==> config.mk <==
export PLATFORM = asap7
export DESIGN_NAME = alu_arbiter_flat
export DESIGN_NICKNAME = d
export VERILOG_FILES = /design/src/rtl/alu_arbiter_if.sv /design/src/rtl/alu_arbiter.sv /design/src/flat_wrapper.sv
export SDC_FILE = /design/constraint.sdc
export NUM_CORES = 1
export LEC_CHECK = 0
export BUFFER_PORTS_ARGS = -buffer_cell BUFx2_ASAP7_75t_R
export CAP_MARGIN = 20
export CORE_AREA = 0.8 0.8 6.2 6.4
export CORNER = BC
export DETAILED_ROUTE_END_ITERATION = 8
export DIE_AREA = 0 0 7 7.2
export PLACE_DENSITY = 0.78
export SYNTH_ARGS = -nofsm -noshare
export SYNTH_HDL_FRONTEND = slang
export SYNTH_SLANG_ARGS = --single-unit
==> constraint.sdc <==
# times in ps, capacitances in fF
create_clock -name clk -period 175 [get_ports clk]
set_input_delay 8.75 -clock clk [delete_from_list [all_inputs] [get_ports clk]]
set_output_delay 8.75 -clock clk [all_outputs]
set_load 10 [all_outputs]
==> src/rtl/alu_arbiter_if.sv <==
// Purpose : bundles the two requester ports and the alu connection shared by alu_arbiter.
// Latency : none, wires only.
// Backpressure: requesters hold req with stable operands until their done pulse.
//
// Ports (slave = arbiter side):
//   req0/a0/b0/op0, req1/a1/b1/op1 : requester inputs
//   alu_a/alu_b/alu_c              : registered operands to the alu
//   alu_d                          : combinational alu result
//   res, done0, done1, busy, gnt_id: result and status back to the requesters
interface alu_arbiter_if #(
    parameter int WIDTH = 4
);
    logic             req0;
    logic [WIDTH-1:0] a0;
    logic [WIDTH-1:0] b0;
    logic             op0;
    logic             req1;
    logic [WIDTH-1:0] a1;
    logic [WIDTH-1:0] b1;
    logic             op1;
    logic [WIDTH-1:0] alu_a;
    logic [WIDTH-1:0] alu_b;
    logic             alu_c;
    logic [WIDTH-1:0] alu_d;
    logic [WIDTH-1:0] res;
    logic             done0;
    logic             done1;
    logic             busy;
    logic             gnt_id;

    // Arbiter side.
    modport slave (
        input  req0, a0, b0, op0,
        input  req1, a1, b1, op1,
        input  alu_d,
        output alu_a, alu_b, alu_c,
        output res, done0, done1, busy, gnt_id
    );

    // Requester/alu side.
    modport master (
        output req0, a0, b0, op0,
        output req1, a1, b1, op1,
        output alu_d,
        input  alu_a, alu_b, alu_c,
        input  res, done0, done1, busy, gnt_id
    );
endinterface

==> src/rtl/alu_arbiter.sv <==
// Purpose : round-robin share of one combinational alu between two requesters.
// Latency : req sampled at edge N -> res/done valid after edge N+1; one op per 3 cycles.
// Backpressure: requests are sampled only in IDLE; a losing or busy-time req simply waits.
//
// Ports:
//   clk     : clock, all state on rising edge
//   n_reset : asynchronous active-low reset
//   bus     : alu_arbiter_if.slave (requesters, alu operands/result, status)
module alu_arbiter #(
    parameter int WIDTH = 4
) (
    input  logic          clk,
    input  logic          n_reset,
    alu_arbiter_if.slave  bus
);

    typedef enum logic [1:0] {
        IDLE = 2'd0,
        EXEC = 2'd1,
        DONE = 2'd2
    } state_t;

    state_t           state;
    state_t           state_nxt;

    logic             winner;
    logic             issue;
    logic             capture;

    logic [WIDTH-1:0] alu_a_q;
    logic [WIDTH-1:0] alu_b_q;
    logic             alu_c_q;
    logic [WIDTH-1:0] res_q;
    logic             done0_q;
    logic             done1_q;
    logic             gnt_q;
    // Owner of the most recent grant; reset to 1 so requester 0 wins the first tie.
    logic             last_q;

    // ------------------------------------------------------------------
    // State register
    // ------------------------------------------------------------------
    always_ff @(posedge clk or negedge n_reset) begin
        if (!n_reset) begin
            state <= IDLE;
        end else begin
            state <= state_nxt;
        end
    end

    // ------------------------------------------------------------------
    // Next state and per-edge controls
    // ------------------------------------------------------------------
    always_comb begin
        state_nxt = state;
        issue     = 1'b0;
        capture   = 1'b0;
        winner    = 1'b0;

        // A lone requester always wins; on a tie the one not served last wins.
        if (bus.req0 && bus.req1) begin
            winner = ~last_q;
        end else begin
            winner = bus.req1;
        end

        case (state)
            IDLE: begin
                if (bus.req0 || bus.req1) begin
                    issue     = 1'b1;
                    state_nxt = EXEC;
                end
            end
            EXEC: begin
                capture   = 1'b1;
                state_nxt = DONE;
            end
            DONE: begin
                state_nxt = IDLE;
            end
            default: begin
                state_nxt = IDLE;
            end
        endcase
    end

    // ------------------------------------------------------------------
    // Operand, grant and result registers
    // ------------------------------------------------------------------
    always_ff @(posedge clk or negedge n_reset) begin
        if (!n_reset) begin
            alu_a_q <= '0;
            alu_b_q <= '0;
            alu_c_q <= 1'b0;
            gnt_q   <= 1'b0;
            last_q  <= 1'b1;
        end else if (issue) begin
            // Operands are captured once; the alu sees them stable through EXEC
            // and they stay on the alu inputs until the next issue.
            alu_a_q <= winner ? bus.a1  : bus.a0;
            alu_b_q <= winner ? bus.b1  : bus.b0;
            alu_c_q <= winner ? bus.op1 : bus.op0;
            gnt_q   <= winner;
            last_q  <= winner;
        end
    end

    always_ff @(posedge clk or negedge n_reset) begin
        if (!n_reset) begin
            res_q   <= '0;
            done0_q <= 1'b0;
            done1_q <= 1'b0;
        end else begin
            if (capture) begin
                res_q <= bus.alu_d;
            end
            // Done is set only on the EXEC->DONE edge, so it clears on the
            // following edge and lasts exactly the DONE cycle.
            done0_q <= capture & ~gnt_q;
            done1_q <= capture &  gnt_q;
        end
    end

    // ------------------------------------------------------------------
    // Outputs
    // ------------------------------------------------------------------
    assign bus.alu_a  = alu_a_q;
    assign bus.alu_b  = alu_b_q;
    assign bus.alu_c  = alu_c_q;
    assign bus.res    = res_q;
    assign bus.done0  = done0_q;
    assign bus.done1  = done1_q;
    assign bus.gnt_id = gnt_q;
    assign bus.busy   = (state == EXEC) || (state == DONE);

endmodule
==> src/flat_wrapper.sv <==
// flat-port wrapper written by rule: the top's interface ports become plain ports
module alu_arbiter_flat 
#(
    parameter int WIDTH = 4
)
  (clk, n_reset, bus_req0, bus_a0, bus_b0, bus_op0, bus_req1, bus_a1, bus_b1, bus_op1, bus_alu_d, bus_alu_a, bus_alu_b, bus_alu_c, bus_res, bus_done0, bus_done1, bus_busy, bus_gnt_id);
  alu_arbiter_if #(.WIDTH(WIDTH)) bus_i ();
  input  logic clk;
  input  logic n_reset;
  input wire logic [$bits(bus_i.req0)-1:0] bus_req0;
  input wire logic [$bits(bus_i.a0)-1:0] bus_a0;
  input wire logic [$bits(bus_i.b0)-1:0] bus_b0;
  input wire logic [$bits(bus_i.op0)-1:0] bus_op0;
  input wire logic [$bits(bus_i.req1)-1:0] bus_req1;
  input wire logic [$bits(bus_i.a1)-1:0] bus_a1;
  input wire logic [$bits(bus_i.b1)-1:0] bus_b1;
  input wire logic [$bits(bus_i.op1)-1:0] bus_op1;
  input wire logic [$bits(bus_i.alu_d)-1:0] bus_alu_d;
  output wire logic [$bits(bus_i.alu_a)-1:0] bus_alu_a;
  output wire logic [$bits(bus_i.alu_b)-1:0] bus_alu_b;
  output wire logic [$bits(bus_i.alu_c)-1:0] bus_alu_c;
  output wire logic [$bits(bus_i.res)-1:0] bus_res;
  output wire logic [$bits(bus_i.done0)-1:0] bus_done0;
  output wire logic [$bits(bus_i.done1)-1:0] bus_done1;
  output wire logic [$bits(bus_i.busy)-1:0] bus_busy;
  output wire logic [$bits(bus_i.gnt_id)-1:0] bus_gnt_id;
  assign bus_i.req0 = bus_req0;
  assign bus_i.a0 = bus_a0;
  assign bus_i.b0 = bus_b0;
  assign bus_i.op0 = bus_op0;
  assign bus_i.req1 = bus_req1;
  assign bus_i.a1 = bus_a1;
  assign bus_i.b1 = bus_b1;
  assign bus_i.op1 = bus_op1;
  assign bus_i.alu_d = bus_alu_d;
  assign bus_alu_a = bus_i.alu_a;
  assign bus_alu_b = bus_i.alu_b;
  assign bus_alu_c = bus_i.alu_c;
  assign bus_res = bus_i.res;
  assign bus_done0 = bus_i.done0;
  assign bus_done1 = bus_i.done1;
  assign bus_busy = bus_i.busy;
  assign bus_gnt_id = bus_i.gnt_id;
  alu_arbiter #(.WIDTH(WIDTH)) u_core (.clk(clk), .n_reset(n_reset), .bus(bus_i));
endmodule
==> metrics list, run 1 <==
- The final-report hold violation count was 0.
- The worst hold path begins at bus_a0[2].
* Worst flop-to-flop path startpoint: u_core.state[0]$_DFFE_PN0P_
* Post-DR wirelength/cell: 1.37 um
- Total detailed-routing wirelength: 280 um
- Of all nets on the critical path, the largest fanout is 9.
- Combinational logic is responsible for 64.1% of the overall power.
- In the global route stage, overall resource usage came out at between 7 and 8%.
- Static Leak: 8.51 nW
- Of the available clock period, the critical path in the final layout requires 94.3%.
* Aggregate negative setup slack: 0 ps
* Slew HR: 81.0%
- Area taken by flip-flops and latches: a little over 7 um2
* Clock tree from TritonCTS: done
* Starting DRC count in detailed routing: 13
- Power density normalized to cell area: 57700 nW/um2
- Average instance area after synthesis: around 0.15 um2
- The initialized floorplan defines 20 standard-cell rows.
- The worst register-to-register path ends at u_core.bus.alu_b[3]$_DFFE_PN0P_.
* Final setup margin: 9.93 ps
- For this design, the sink count on the clock tree is 19.
- Syn. warnings: 1
* Worst Clk Skew: 3.08 ps
- The min-delay analysis places its worst path in the category input pin to register.
- In this run the number of H-tree levels came out at 1.
- The cell sitting at the root of the clock tree is a BUFx2_ASAP7_75t_R.
* Clk pwr share: 7.2%
* Worst-case setup slack after placement: 20.1 ps
* Via/cell ratio: 5.15
- Clock tree buffer depth: 2
* Post-route cell area: 19.3 um2
- Max Cap Viol: 0
- Critical Path Stages: 3
- Max Clock Freq: 6060 MHz
* Fin. max-slew vios: 0
- Once the floorplan was initialized, standard cells occupied 46.6% of the core.
- Worst Path Buf+Inv: 2
* Flops & latches, synth: 19
- After detailed placement, the total cell area comes to 18.2 um2.
* Count of antenna diodes in the layout: 0
* GPL Wtd Cong: 0.480
- The floorplan step set the die height to 7.20 um.
- Maximum cell stage delay along the critical path: 48 ps
- Run status: finished clean
- The total overflow left after global routing is 0.
- For the pin with the worst max-slew slack, the measured transition is just over 60 ps.
- The filler cells instantiated in the layout total 170.
- DRC violation count after routing: 0
* First-pass iteration count of the detailed router: 2
* Cells along the critical path: BUFx3 > XOR2x2 > BUFx2
- Entering global routing, the biggest net connects 20 pins.
- For this run, the post-layout net count is 192.
* Vias: about 1100
- Area of the core: 28.9 um2
* Latest clock arrival within the worst-skew pair: 34 ps
* Register clock-pin slew on the reported worst setup and hold paths: ~24 ps
- Start point of the critical path: u_core.state[1]$_DFFE_PN0P_
- Final Setup Violations: 0
- Area of combinational cells with multiple inputs: about 4.9 um2
- The mapped netlist covers 13.4 um2.
- Measured along the x axis, the die boundary spans 7 um.
- For flop-to-flop paths, the worst setup slack is 17 ps.
- Worst Setup EP: bus_busy
- The via count of the first global-routing pass is 1115.
- Setup repair after global routing missed its margin: no
* Required time worst endpoint: about 170 ps
- The first global-routing pass estimated 452 um of wire.
- Net switching is about half of the power.
- The die covers between 50 and 60 um2.
- The tightest hold path in the finished design has a slack of 0.779 ps.
- Worst EP arrival: ~160 ps
- Worst Setup Path Type: register to output pin
* HPWL after DPL: 217 um
- VDD IR-drop max: 25.1 mV
* Number of library cell types mapped by synthesis: 16
- Slowest cell on the critical path: DFFASRHQNx1_ASAP7_75t_R
- The worst setup path is captured at an output pin.
- Internal cell power: 0.569 mW
- Synth-to-layout area growth: 43.8%
* Number of buffers inserted by port buffering: 42
- Minimum clock period: 165 ps
* Switching Power: ~0.55 mW
- Gate count of the mapped netlist: 91
- Fraction of layout cells with a size suffix above 1: 49.7%
- Worst Setup Start Kind: register
- Number of buffers created by CTS: 3
- # IOs: 43
- Cell family with the largest share of critical-path delay: buffers and inverters
- The detail route stage leaves a number of antenna-violating nets equal to 0.
- For this run, the register share of the synthesized area comes to 53.6%.
- Fraction of power consumed by sequential logic: 28.7%
- Worst r2r path cells: 4
synthesized netlist by cell type:
master                   count  area (um2)
INVx1_ASAP7_75t_R           20       0.875
DFFASRHQNx1_ASAP7_75t_R     19        7.20
AO21x1_ASAP7_75t_R          14        1.22
AND2x2_ASAP7_75t_R           9       0.787
OA22x2_ASAP7_75t_R           9        1.31
AND3x1_ASAP7_75t_R           6       0.525
BUFx6f_ASAP7_75t_R           2       0.292
NAND2x1_ASAP7_75t_R          2       0.175
OA21x2_ASAP7_75t_R           2       0.204
OAI21x1_ASAP7_75t_R          2       0.233
AND2x4_ASAP7_75t_R           1       0.146
AO32x1_ASAP7_75t_R           1       0.117
BUFx3_ASAP7_75t_R            1      0.0875
INVx2_ASAP7_75t_R            1      0.0583
TIEHIx1_ASAP7_75t_R          1      0.0437
XOR2x2_ASAP7_75t_R           1       0.160
state kept, by name, indices dropped and copies added, names as in the netlist:
register and flops:
u_core.bus.alu_a 4, u_core.bus.alu_b 4, u_core.bus.res 4, u_core.state 2
u_core.bus.alu_c 1, u_core.bus.done0 1, u_core.bus.done1 1, u_core.bus.gnt_id 1
u_core.last_q 1
logic make-up (layout without fill, tap and decap cells):
kind of cell / Yosys count / count (layout) / synth area share [%]
other: 1 / 19 / 0.325
buffers and inverters: 24 / 80 / 9.76
and+or+nand+nor: 18 / 18 / 12.1
xor gates and xnor gates: 1 / 1 / 1.19
AOI/OAI and AO/OA: 28 / 28 / 23.0
DFF: 19 / 19 / 53.6
timing repair:
item | CTS | global route
setup buffers | 0 | 0
endpoints found under the hold margin | 24 | 3
resized for setup | 0 | 0
hold buffers | 9 | 3
layout make-up:
class	count	share of cell area, %
flip-flops and latches	19	37.3
multi-input cells	47	25.3
tie cells	19	4.30
inverters	21	4.83
clock buffers	4	1.51
well taps	40	6.03
repair buffers	55	20.8
power groups by stage:
stage               logic (mW)  registers [mW]  clock network [mW]
floorplan                0.594           0.322                   0
global placement         0.699           0.325                   0
finish                   0.715           0.320              0.0804
detailed placement       0.706           0.327                   0
CTS                      0.718           0.321              0.0807
global route             0.739           0.324              0.0858
stage by stage:
stage | total power [mW] | utilization (%) | instances
detailed placement | 1.03 | 62.9 | 189
CTS | 1.12 | 66.2 | 202
global placement | 1.02 | 62.9 | 189
finish | 1.12 | 67.0 | 205
floorplan | 0.916 | - | 109
global route | 1.15 | 67.0 | 205
cell usage in the layout (no fill, tap or decap):
cell	n
INVx1_ASAP7_75t_R	20
OAI21x1_ASAP7_75t_R	2
AND2x4_ASAP7_75t_R	1
AND3x1_ASAP7_75t_R	6
DFFASRHQNx1_ASAP7_75t_R	19
TIEHIx1_ASAP7_75t_R	19
BUFx3_ASAP7_75t_R	1
OA22x2_ASAP7_75t_R	9
OA21x2_ASAP7_75t_R	2
BUFx2_ASAP7_75t_R	58
NAND2x1_ASAP7_75t_R	2
AO21x1_ASAP7_75t_R	14
XOR2x2_ASAP7_75t_R	1
AND2x2_ASAP7_75t_R	9
AO32x1_ASAP7_75t_R	1
INVx2_ASAP7_75t_R	1
how the worst min path moves through the flow:
stage | to | cells past startpoint | slack [ps]
finish | u_core.bus.alu_a[2]$_DFFE_PN0P_ | 3 | 0.8
floorplan | u_core.last_q$_DFFE_PN1P_ | 0 | -17
detailed placement | u_core.bus.done1$_DFF_PN0_ | 1 | 18
global placement | u_core.bus.done0$_DFF_PN0_ | 1 | 18
CTS | u_core.bus.alu_b[2]$_DFFE_PN0P_ | 3 | 0.7
global route | u_core.bus.alu_b[2]$_DFFE_PN0P_ | 3 | 0.05
per-layer routing:
metal	vias to the layer above	global-route usage (%)	wire (um)
M4	18	3.63	34
M7	-	0	0
M5	0	2.87	11
M2	544	12.8	95
M1	421	-	-
M6	0	0	0
M3	73	15.2	138
worst min-delay path, delay by kind of cell:
| kind | cells | cell delay, ps |
|---|---|---|
| AOI/OAI and AO/OA | 1 | 17 |
| buffers and inverters | 1 | 10 |
| and+or+nand+nor | 1 | 13 |
(Power assumes the default switching activity.)
==> inputs of run 2 (changes only) <==
Settings changed: CORE_AREA 0.8 0.8 6.2 6.4 to 0.8 0.8 6.4 6.6, DIE_AREA 0 0 7 7.2 to 0 0 7.2 7.4, PLACE_DENSITY 0.78 to 0.73, TNS_END_PERCENT set to 30.
==> run 2 against run 1 <==
- setup slack improved by 0.76 ps
- wire length unchanged
- sequential share of layout area decreased by 1.6 points
- global-route usage about the same
- flip-flop and latch count unchanged
- clock power increased by 42%
- register-to-register slack got worse by 2 ps
- critical path depth unchanged
- sequential power about the same
==> metrics list, run 2 (synthesis results as in run 1) <==
* Run status: finished clean (unchanged)
- Final number of hold-violating endpoints: 0 (unchanged)
* Capture instance of the worst register-to-register path: u_core.bus.alu_a[3]$_DFFE_PN0P_ (was u_core.bus.alu_b[3]$_DFFE_PN0P_)
- The largest fanout on the critical path is 9 (unchanged).
- Cells along the critical path: BUFx3 > XOR2x2 > BUFx2 (unchanged)
- The library cell used as clock root buffer is BUFx2_ASAP7_75t_R (unchanged).
* Starting DRC count in detailed routing: 13 (unchanged)
- Initial Util: 42.6% (was 46.6%)
* Post-CTS Setup Repair Bufs: 0 (unchanged)
- The relative slew slack was 80.4% (was 81.0%).
- Slowest cell on the critical path: DFFASRHQNx1_ASAP7_75t_R (unchanged)
- Start point of the critical path: u_core.state[1]$_DFFE_PN0P_ (unchanged)
* Post-placement cell area: 18.2 um2 (about the same)
- The global router's overall resource usage came to 7.08% (was 7.04%).
- The total leakage power was 9.09 nW (was 8.51 nW).
- The routed wire length on M3 came to 131 um (was 138 um).
* Period utilization: 93.9% (was 94.3%)
- The total via count after detailed routing came to 1063 (was 1056).
- VDD IR-drop max: 26.5 mV (was 25.1 mV)
* Antenna Violating Nets Remaining: 0 (unchanged)
* Number of buffers inserted by port buffering: 42 (unchanged)
- Post-route cell area: 20.2 um2 (was 19.3 um2)
* Worst Setup EP: bus_busy (unchanged)
- The capturing element type of the critical path is an output pin (unchanged).
* Post-DR wirelength/cell: 1.30 um (was 1.37 um)
* Total congestion overflow after global routing: 0 (unchanged)
* Synth-to-layout area growth: 50.3% (was 43.8%)
- The path length in cells of the critical path came to 3 (unchanged).
- First-pass GRT wire length: 467 um (was 452 um)
- The TritonCTS clock tree was done (unchanged).
- Worst Setup Path Type: register to output pin (unchanged)
- The startpoint of the lowest-slack hold path is bus_op0 (was bus_a0[2]).
* Fraction of layout cells with a size suffix above 1: 52.3% (was 49.7%)
* Worst-case setup slack after placement: 19.0 ps (was 20.1 ps)
- Number of core rows: 21 (was 20)
* Worst Clk Skew: 2.88 ps (was 3.08 ps)
- Die outline width: 7.20 um (was 7 um)
- The total wire length after detailed routing was 280 um (unchanged).
- Worst Path Buf+Inv: 2 (unchanged)
- Worst EP arrival: 156 ps (about the same)
- Max Clock Freq: 6090 MHz (was 6060 MHz)
* Register clock-pin slew on the reported worst setup and hold paths: 25 ps (was 24 ps)
* Final #Nets: 201 (was 192)
- Aggregate negative setup slack: 0 ps (unchanged)
* Min-delay worst type: input pin to register (unchanged)
- The M2 wire length came to 102 um (was 95 um).
- Clock tree buffer depth: 2 (unchanged)
- Worst r2r path cells: 4 (unchanged)
- The via count of the first global-routing pass is 1142 (was 1115).
- Number of buffers created by CTS: 3 (unchanged)
- Total die area: 53.3 um2 (was 50.4 um2)
- The half-perimeter wire length after detailed placement was 212 um (was 217 um).
- DRC violation count after routing: 0 (unchanged)
- The critical path launch point type is a register (unchanged).
- Final Setup Violations: 0 (unchanged)
- Register-to-register path setup slack: 15 ps (was 17 ps)
* Area of the core: 31.5 um2 (was 28.9 um2)
- Worst flop-to-flop path startpoint: u_core.state[0]$_DFFE_PN0P_ (unchanged)
- Required time worst endpoint: 166 ps (about the same)
- DR WL M4: 36 um (was 34 um)
- Number of H-tree levels: 1 (unchanged)
* First-pass iteration count of the detailed router: 4 (was 2)
- Cell family with the largest share of critical-path delay: buffers and inverters (unchanged)
- Max Cap Viol: 0 (unchanged)
- The final RePlAce weighted congestion came to 0.468 (was 0.480).
- The most common cell after layout, fill and taps aside is BUFx2_ASAP7_75t_R (unchanged).
- The peak per-stage delay on the critical path came to 47 ps (was 48 ps).
- Minimum clock period: 164 ps (was 165 ps)
* Pin slew with the least headroom to its limit: 62.7 ps (was 61.0 ps)
- The total inserted antenna cells is 0 (unchanged).
- Commonest non-fill, non-tap cells in the layout: BUFx2_ASAP7_75t_R, INVx1_ASAP7_75t_R, DFFASRHQNx1_ASAP7_75t_R, TIEHIx1_ASAP7_75t_R, AO21x1_ASAP7_75t_R (unchanged).
* Power density normalized to cell area: 56900 nW/um2 (was 57700 nW/um2)
- The number of resized instances in the post-cts repair step came to 0 (unchanged).
* Setup repair after global routing missed its margin: no (unchanged)
- The setup slack after layout came to 10.7 ps (was 9.93 ps).
- The worst-skew pair later-pin latency is 34 ps (about the same).
- CTS sink cnt: 19 (unchanged)
- The chip height is 7.40 um (was 7.20 um).
- The post-cts hold buffer count is 12 (was 9).
- The maximum number of pins on one net before global-route repair came to 20 (unchanged).
- # IOs: 43 (unchanged)
- Fin. max-slew vios: 0 (unchanged)
- Via/cell ratio: 4.92 (was 5.15)
-- run 2: cell count changes in the layout (fill, tap and decap cells not counted), sizes merged --
cell / previous run / this run
BUF: 59 / 68
-- run 2: worst min path at each step --
stage / cells after the start / end
floorplan: 0 / u_core.last_q$_DFFE_PN1P_
global placement: 1 / u_core.bus.done1$_DFF_PN0_
finish: 3 / u_core.bus.alu_c$_DFFE_PN0P_
global route: 3 / u_core.bus.alu_b[2]$_DFFE_PN0P_
CTS: 3 / u_core.bus.alu_a[0]$_DFFE_PN0P_
detailed placement: 1 / u_core.bus.done0$_DFF_PN0_
-- run 2: worst reg2reg max path: cells and delay by family, from the launching register on --
family / cells / stage delay [ps]
DFF: 1 / 54
AOI/OAI and AO/OA: 2 / 47
buffers and inverters: 1 / 26
and+or+nand+nor: 1 / 20
-- run 2: through the flow --
| step | hold slack (ps) | util, % | power [mW] | instances |
|---|---|---|---|---|
| after floorplan | -17.0 | - | 0.916 | 109 |
| after global placement | 17.8 | 57.8 | 1.02 | 191 |
| after detailed placement | 18.3 | 57.8 | 1.03 | 191 |
| after CTS | 0.0472 | 62.0 | 1.15 | 207 |
| after global routing | 0.311 | 64.1 | 1.19 | 216 |
| final | 0.986 | 64.1 | 1.15 | 216 |
-- run 2: report_power, final --
part | internal (mW) | switching, mW | total (mW) | leakage [nW]
combinational | 0.257 | 0.460 | 0.717 | 6.50
clock | 0.0618 | 0.0519 | 0.114 | 0.359
sequential | 0.285 | 0.0350 | 0.320 | 2.23
-- run 2: cell type report --
cell class	count	area (um2)
fill	177	11.3
tap	42	1.22
inverter	21	0.933
clock buffer	4	0.452
timing repair buffer	64	4.68
sequential	19	7.20
multi-input combinational	47	4.88
tie	19	0.831
-- run 2: per-layer routing --
| layer | global-route usage, % | part of all wire, % |
|---|---|---|
| M6 | 0 | 0 |
| M3 | 14.2 | 47 |
| M2 | 14.1 | 36 |
| M5 | 3.13 | 3.6 |
| M7 | 0 | 0 |
| M4 | 3.54 | 13 |
==> inputs of run 3 (changes only) <==
Settings changed: PLACE_DENSITY 0.73 to 0.82.
==> run 3 against run 2 <==
- power decreased by 3.5%
- die area unchanged
- global-route usage down 0.52 points
==> metrics list, run 3 (synthesis results as in run 1) <==
- Run status: finished clean (unchanged)
- Commonest non-fill, non-tap cells in the layout: BUFx2_ASAP7_75t_R, INVx1_ASAP7_75t_R, DFFASRHQNx1_ASAP7_75t_R, TIEHIx1_ASAP7_75t_R, AO21x1_ASAP7_75t_R (unchanged).
- Starting DRC count in detailed routing: 13 (unchanged)
- Min-delay worst type: input pin to register (unchanged)
* Max Clock Freq: 6090 MHz (about the same)
- Worst Setup Start Kind: register (unchanged)
- The relative slew slack is 81.7% (was 80.4%).
- The per-cell via count in the routed design came to 5.09 (was 4.92).
- Clock tree root driver cell: BUFx2_ASAP7_75t_R (unchanged)
- # IOs: 43 (unchanged)
* Switching Power: 0.541 mW (was 0.547 mW)
* Via count of the first global-routing pass: 1113 (was 1142)
* Worst flop-to-flop path startpoint: u_core.state[0]$_DFFE_PN0P_ (unchanged)
- The number of filler instances in the final layout came to 176 (was 177).
* Number of H-tree levels: 1 (unchanged)
* Die outline width: 7.20 um (unchanged)
- Total detailed-routing wirelength: 259 um (was 280 um)
- The category of the most critical setup path is register to output pin (unchanged).
* Setup repair after global routing missed its margin: no (unchanged)
- Post-CTS Setup Repair Bufs: 0 (unchanged)
- Capture instance of the worst register-to-register path: u_core.bus.alu_a[0]$_DFFE_PN0P_ (was u_core.bus.alu_a[3]$_DFFE_PN0P_)
- Final standard cell utilization of the core: 61.5% (was 64.1%)
* Clock tree from TritonCTS: done (unchanged)
* Global-route total usage across every layer: 6.56% (was 7.08%)
- The layout overhead on the synthesized area was 44.2% (was 50.3%).
* Clk pwr share: 7.1% (was 9.9%)
- HPWL after DPL: 201 um (was 212 um)
* Clock tree buffer depth: 2 (unchanged)
- Pin slew with the least headroom to its limit: 58.5 ps (was 62.7 ps)
* Latest clock arrival within the worst-skew pair: 33 ps (was 34 ps)
- The quantity of I/O buffers inserted on ports is 42 (unchanged).
- Count of antenna diodes in the layout: 0 (unchanged)
- The clock net sink count is 19 (unchanged).
- The worst-case hold path end point is u_core.bus.alu_a[1]$_DFFE_PN0P_ (was u_core.bus.alu_c$_DFFE_PN0P_).
* Net Sw Frac: 48.7% (was 47.5%)
* Worst Hold Launch: bus_a0[1] (was bus_op0)
- Most common cell after layout, fill and taps aside: BUFx2_ASAP7_75t_R (unchanged)
- The number of routed nets with antenna violations is 0 (unchanged).
* Vias: 1054 (was 1063)
- Final Setup Violations: 0 (unchanged)
- The standard-cell row count was 21 (unchanged).
* Vertical extent of the die: 7.40 um (unchanged)
* Total congestion overflow after global routing: 0 (unchanged)
- The cell depth of the worst flop-to-flop path was 4 (unchanged).
- Aggregate negative setup slack: 0 ps (unchanged)
* Required time worst endpoint: 166 ps (about the same)
- The die area is 53.3 um2 (unchanged).
- Combinational group share of total power: 64.0% (was 62.3%)
* Minimum clock period: 164 ps (about the same)
- The flop-to-flop setup slack is 16 ps (was 15 ps).
- The largest fanout on the critical path came to 9 (unchanged).
- The capturing element type of the critical path is an output pin (unchanged).
- The number of CTS-inserted buffers came to 3 (unchanged).
- The detailed-route wire length per cell is 1.25 um (was 1.30 um).
- Hold Crit Depth: 3 (unchanged)
- The max-slew violation count is 0 (unchanged).
- The final worst-path cycle share was 93.8% (was 93.9%).
- Final number of hold-violating endpoints: 0 (unchanged)
* DRC violation count after routing: 0 (unchanged)
- The wire length of the first global-routing pass is 439 um (was 467 um).
- First-pass iteration count of the detailed router: 2 (was 4)
* Initial Util: 42.6% (unchanged)
* Register clock-pin slew on the reported worst setup and hold paths: 23 ps (was 25 ps)
- VDD IR-drop max: 27.8 mV (was 26.5 mV)
* Area of combinational cells with multiple inputs: 4.88 um2 (unchanged)
- Internal cell power: 0.569 mW (was 0.603 mW)
* Area taken by flip-flops and latches: 7.20 um2 (unchanged)
- Worst EP arrival: 155 ps (was 156 ps)
- Final #Nets: 192 (was 201)
* Power density normalized to cell area: 57200 nW/um2 (was 56900 nW/um2)
- Max Cap Viol: 0 (unchanged)
- Largest net degree at the start of global routing: 19 (was 20)
- Worst Clk Skew: 2.52 ps (was 2.88 ps)
* Area of the core: 31.5 um2 (unchanged)
* Static Leak: 8.51 nW (was 9.09 nW)
* Fraction of power consumed by sequential logic: 28.9% (was 27.8%)
- Fraction of layout cells with a size suffix above 1: 49.7% (was 52.3%)
- GPL Wtd Cong: 0.490 (was 0.468)
run 3: power groups by stage:
stage,clock network (mW),logic [mW],registers (mW)
5_1_grt,0.0858,0.738,0.325
4_1_cts,0.0804,0.715,0.321
6_report,0.0790,0.710,0.320
2_1_floorplan,0,0.594,0.322
3_5_place_dp,0,0.701,0.327
3_3_place_gp,0,0.698,0.325
run 3: worst max-delay path by stage:
stage	slack (ps)	from	endpoint	depth (start not counted)
2_1_floorplan	35	u_core.state[1]$_DFFE_PN0P_	u_core.bus.alu_b[2]$_DFFE_PN0P_	6
3_3_place_gp	22	u_core.state[0]$_DFFE_PN0P_	u_core.bus.alu_b[2]$_DFFE_PN0P_	4
3_5_place_dp	21	u_core.state[0]$_DFFE_PN0P_	u_core.bus.alu_b[2]$_DFFE_PN0P_	4
4_1_cts	10	u_core.state[1]$_DFFE_PN0P_	bus_busy	3
5_1_grt	5	u_core.state[1]$_DFFE_PN0P_	bus_busy	3
6_report	11	u_core.state[1]$_DFFE_PN0P_	bus_busy	3
run 3: metrics by stage:
stage	power [mW]	area, um2	setup WS [ps]	hold WS [ps]	instances
5_1_grt	1.15	19.4	4.96	0.250	207
3_3_place_gp	1.02	18.2	22.4	17.7	191
2_1_floorplan	0.916	14.2	35.2	-17.0	109
4_1_cts	1.12	19.4	10.4	1.55	207
3_5_place_dp	1.03	18.2	20.5	17.8	191
6_report	1.11	19.4	10.8	1.63	207
run 3: final cells by class:
| class | count | share of cell area [%] |
|---|---|---|
| clock buffer | 4 | 1.50 |
| sequential | 19 | 37.1 |
| inverter | 21 | 4.81 |
| tap | 42 | 6.32 |
| multi-input combinational | 47 | 25.2 |
| tie | 19 | 4.29 |
| timing repair buffer | 55 | 20.8 |
run 3: worst max-delay path: stages (launching register included):
cell	delay [ps]
DFFASRHQNx1_ASAP7_75t_R	48
BUFx3_ASAP7_75t_R	23
XOR2x2_ASAP7_75t_R	25
BUFx2_ASAP7_75t_R	25
run 3: per-layer routing:
metal,GRT usage [%],wire (um)
M3,13.4,115
M7,0,0
M6,0,0
M2,12.8,89
M4,3.94,45
M5,2.12,9
run 3: repair_timing:
action | in CTS | in global routing
endpoints found under the hold margin | 24 | 0
gates resized for setup | 0 | 0
hold buffers | 12 | 0
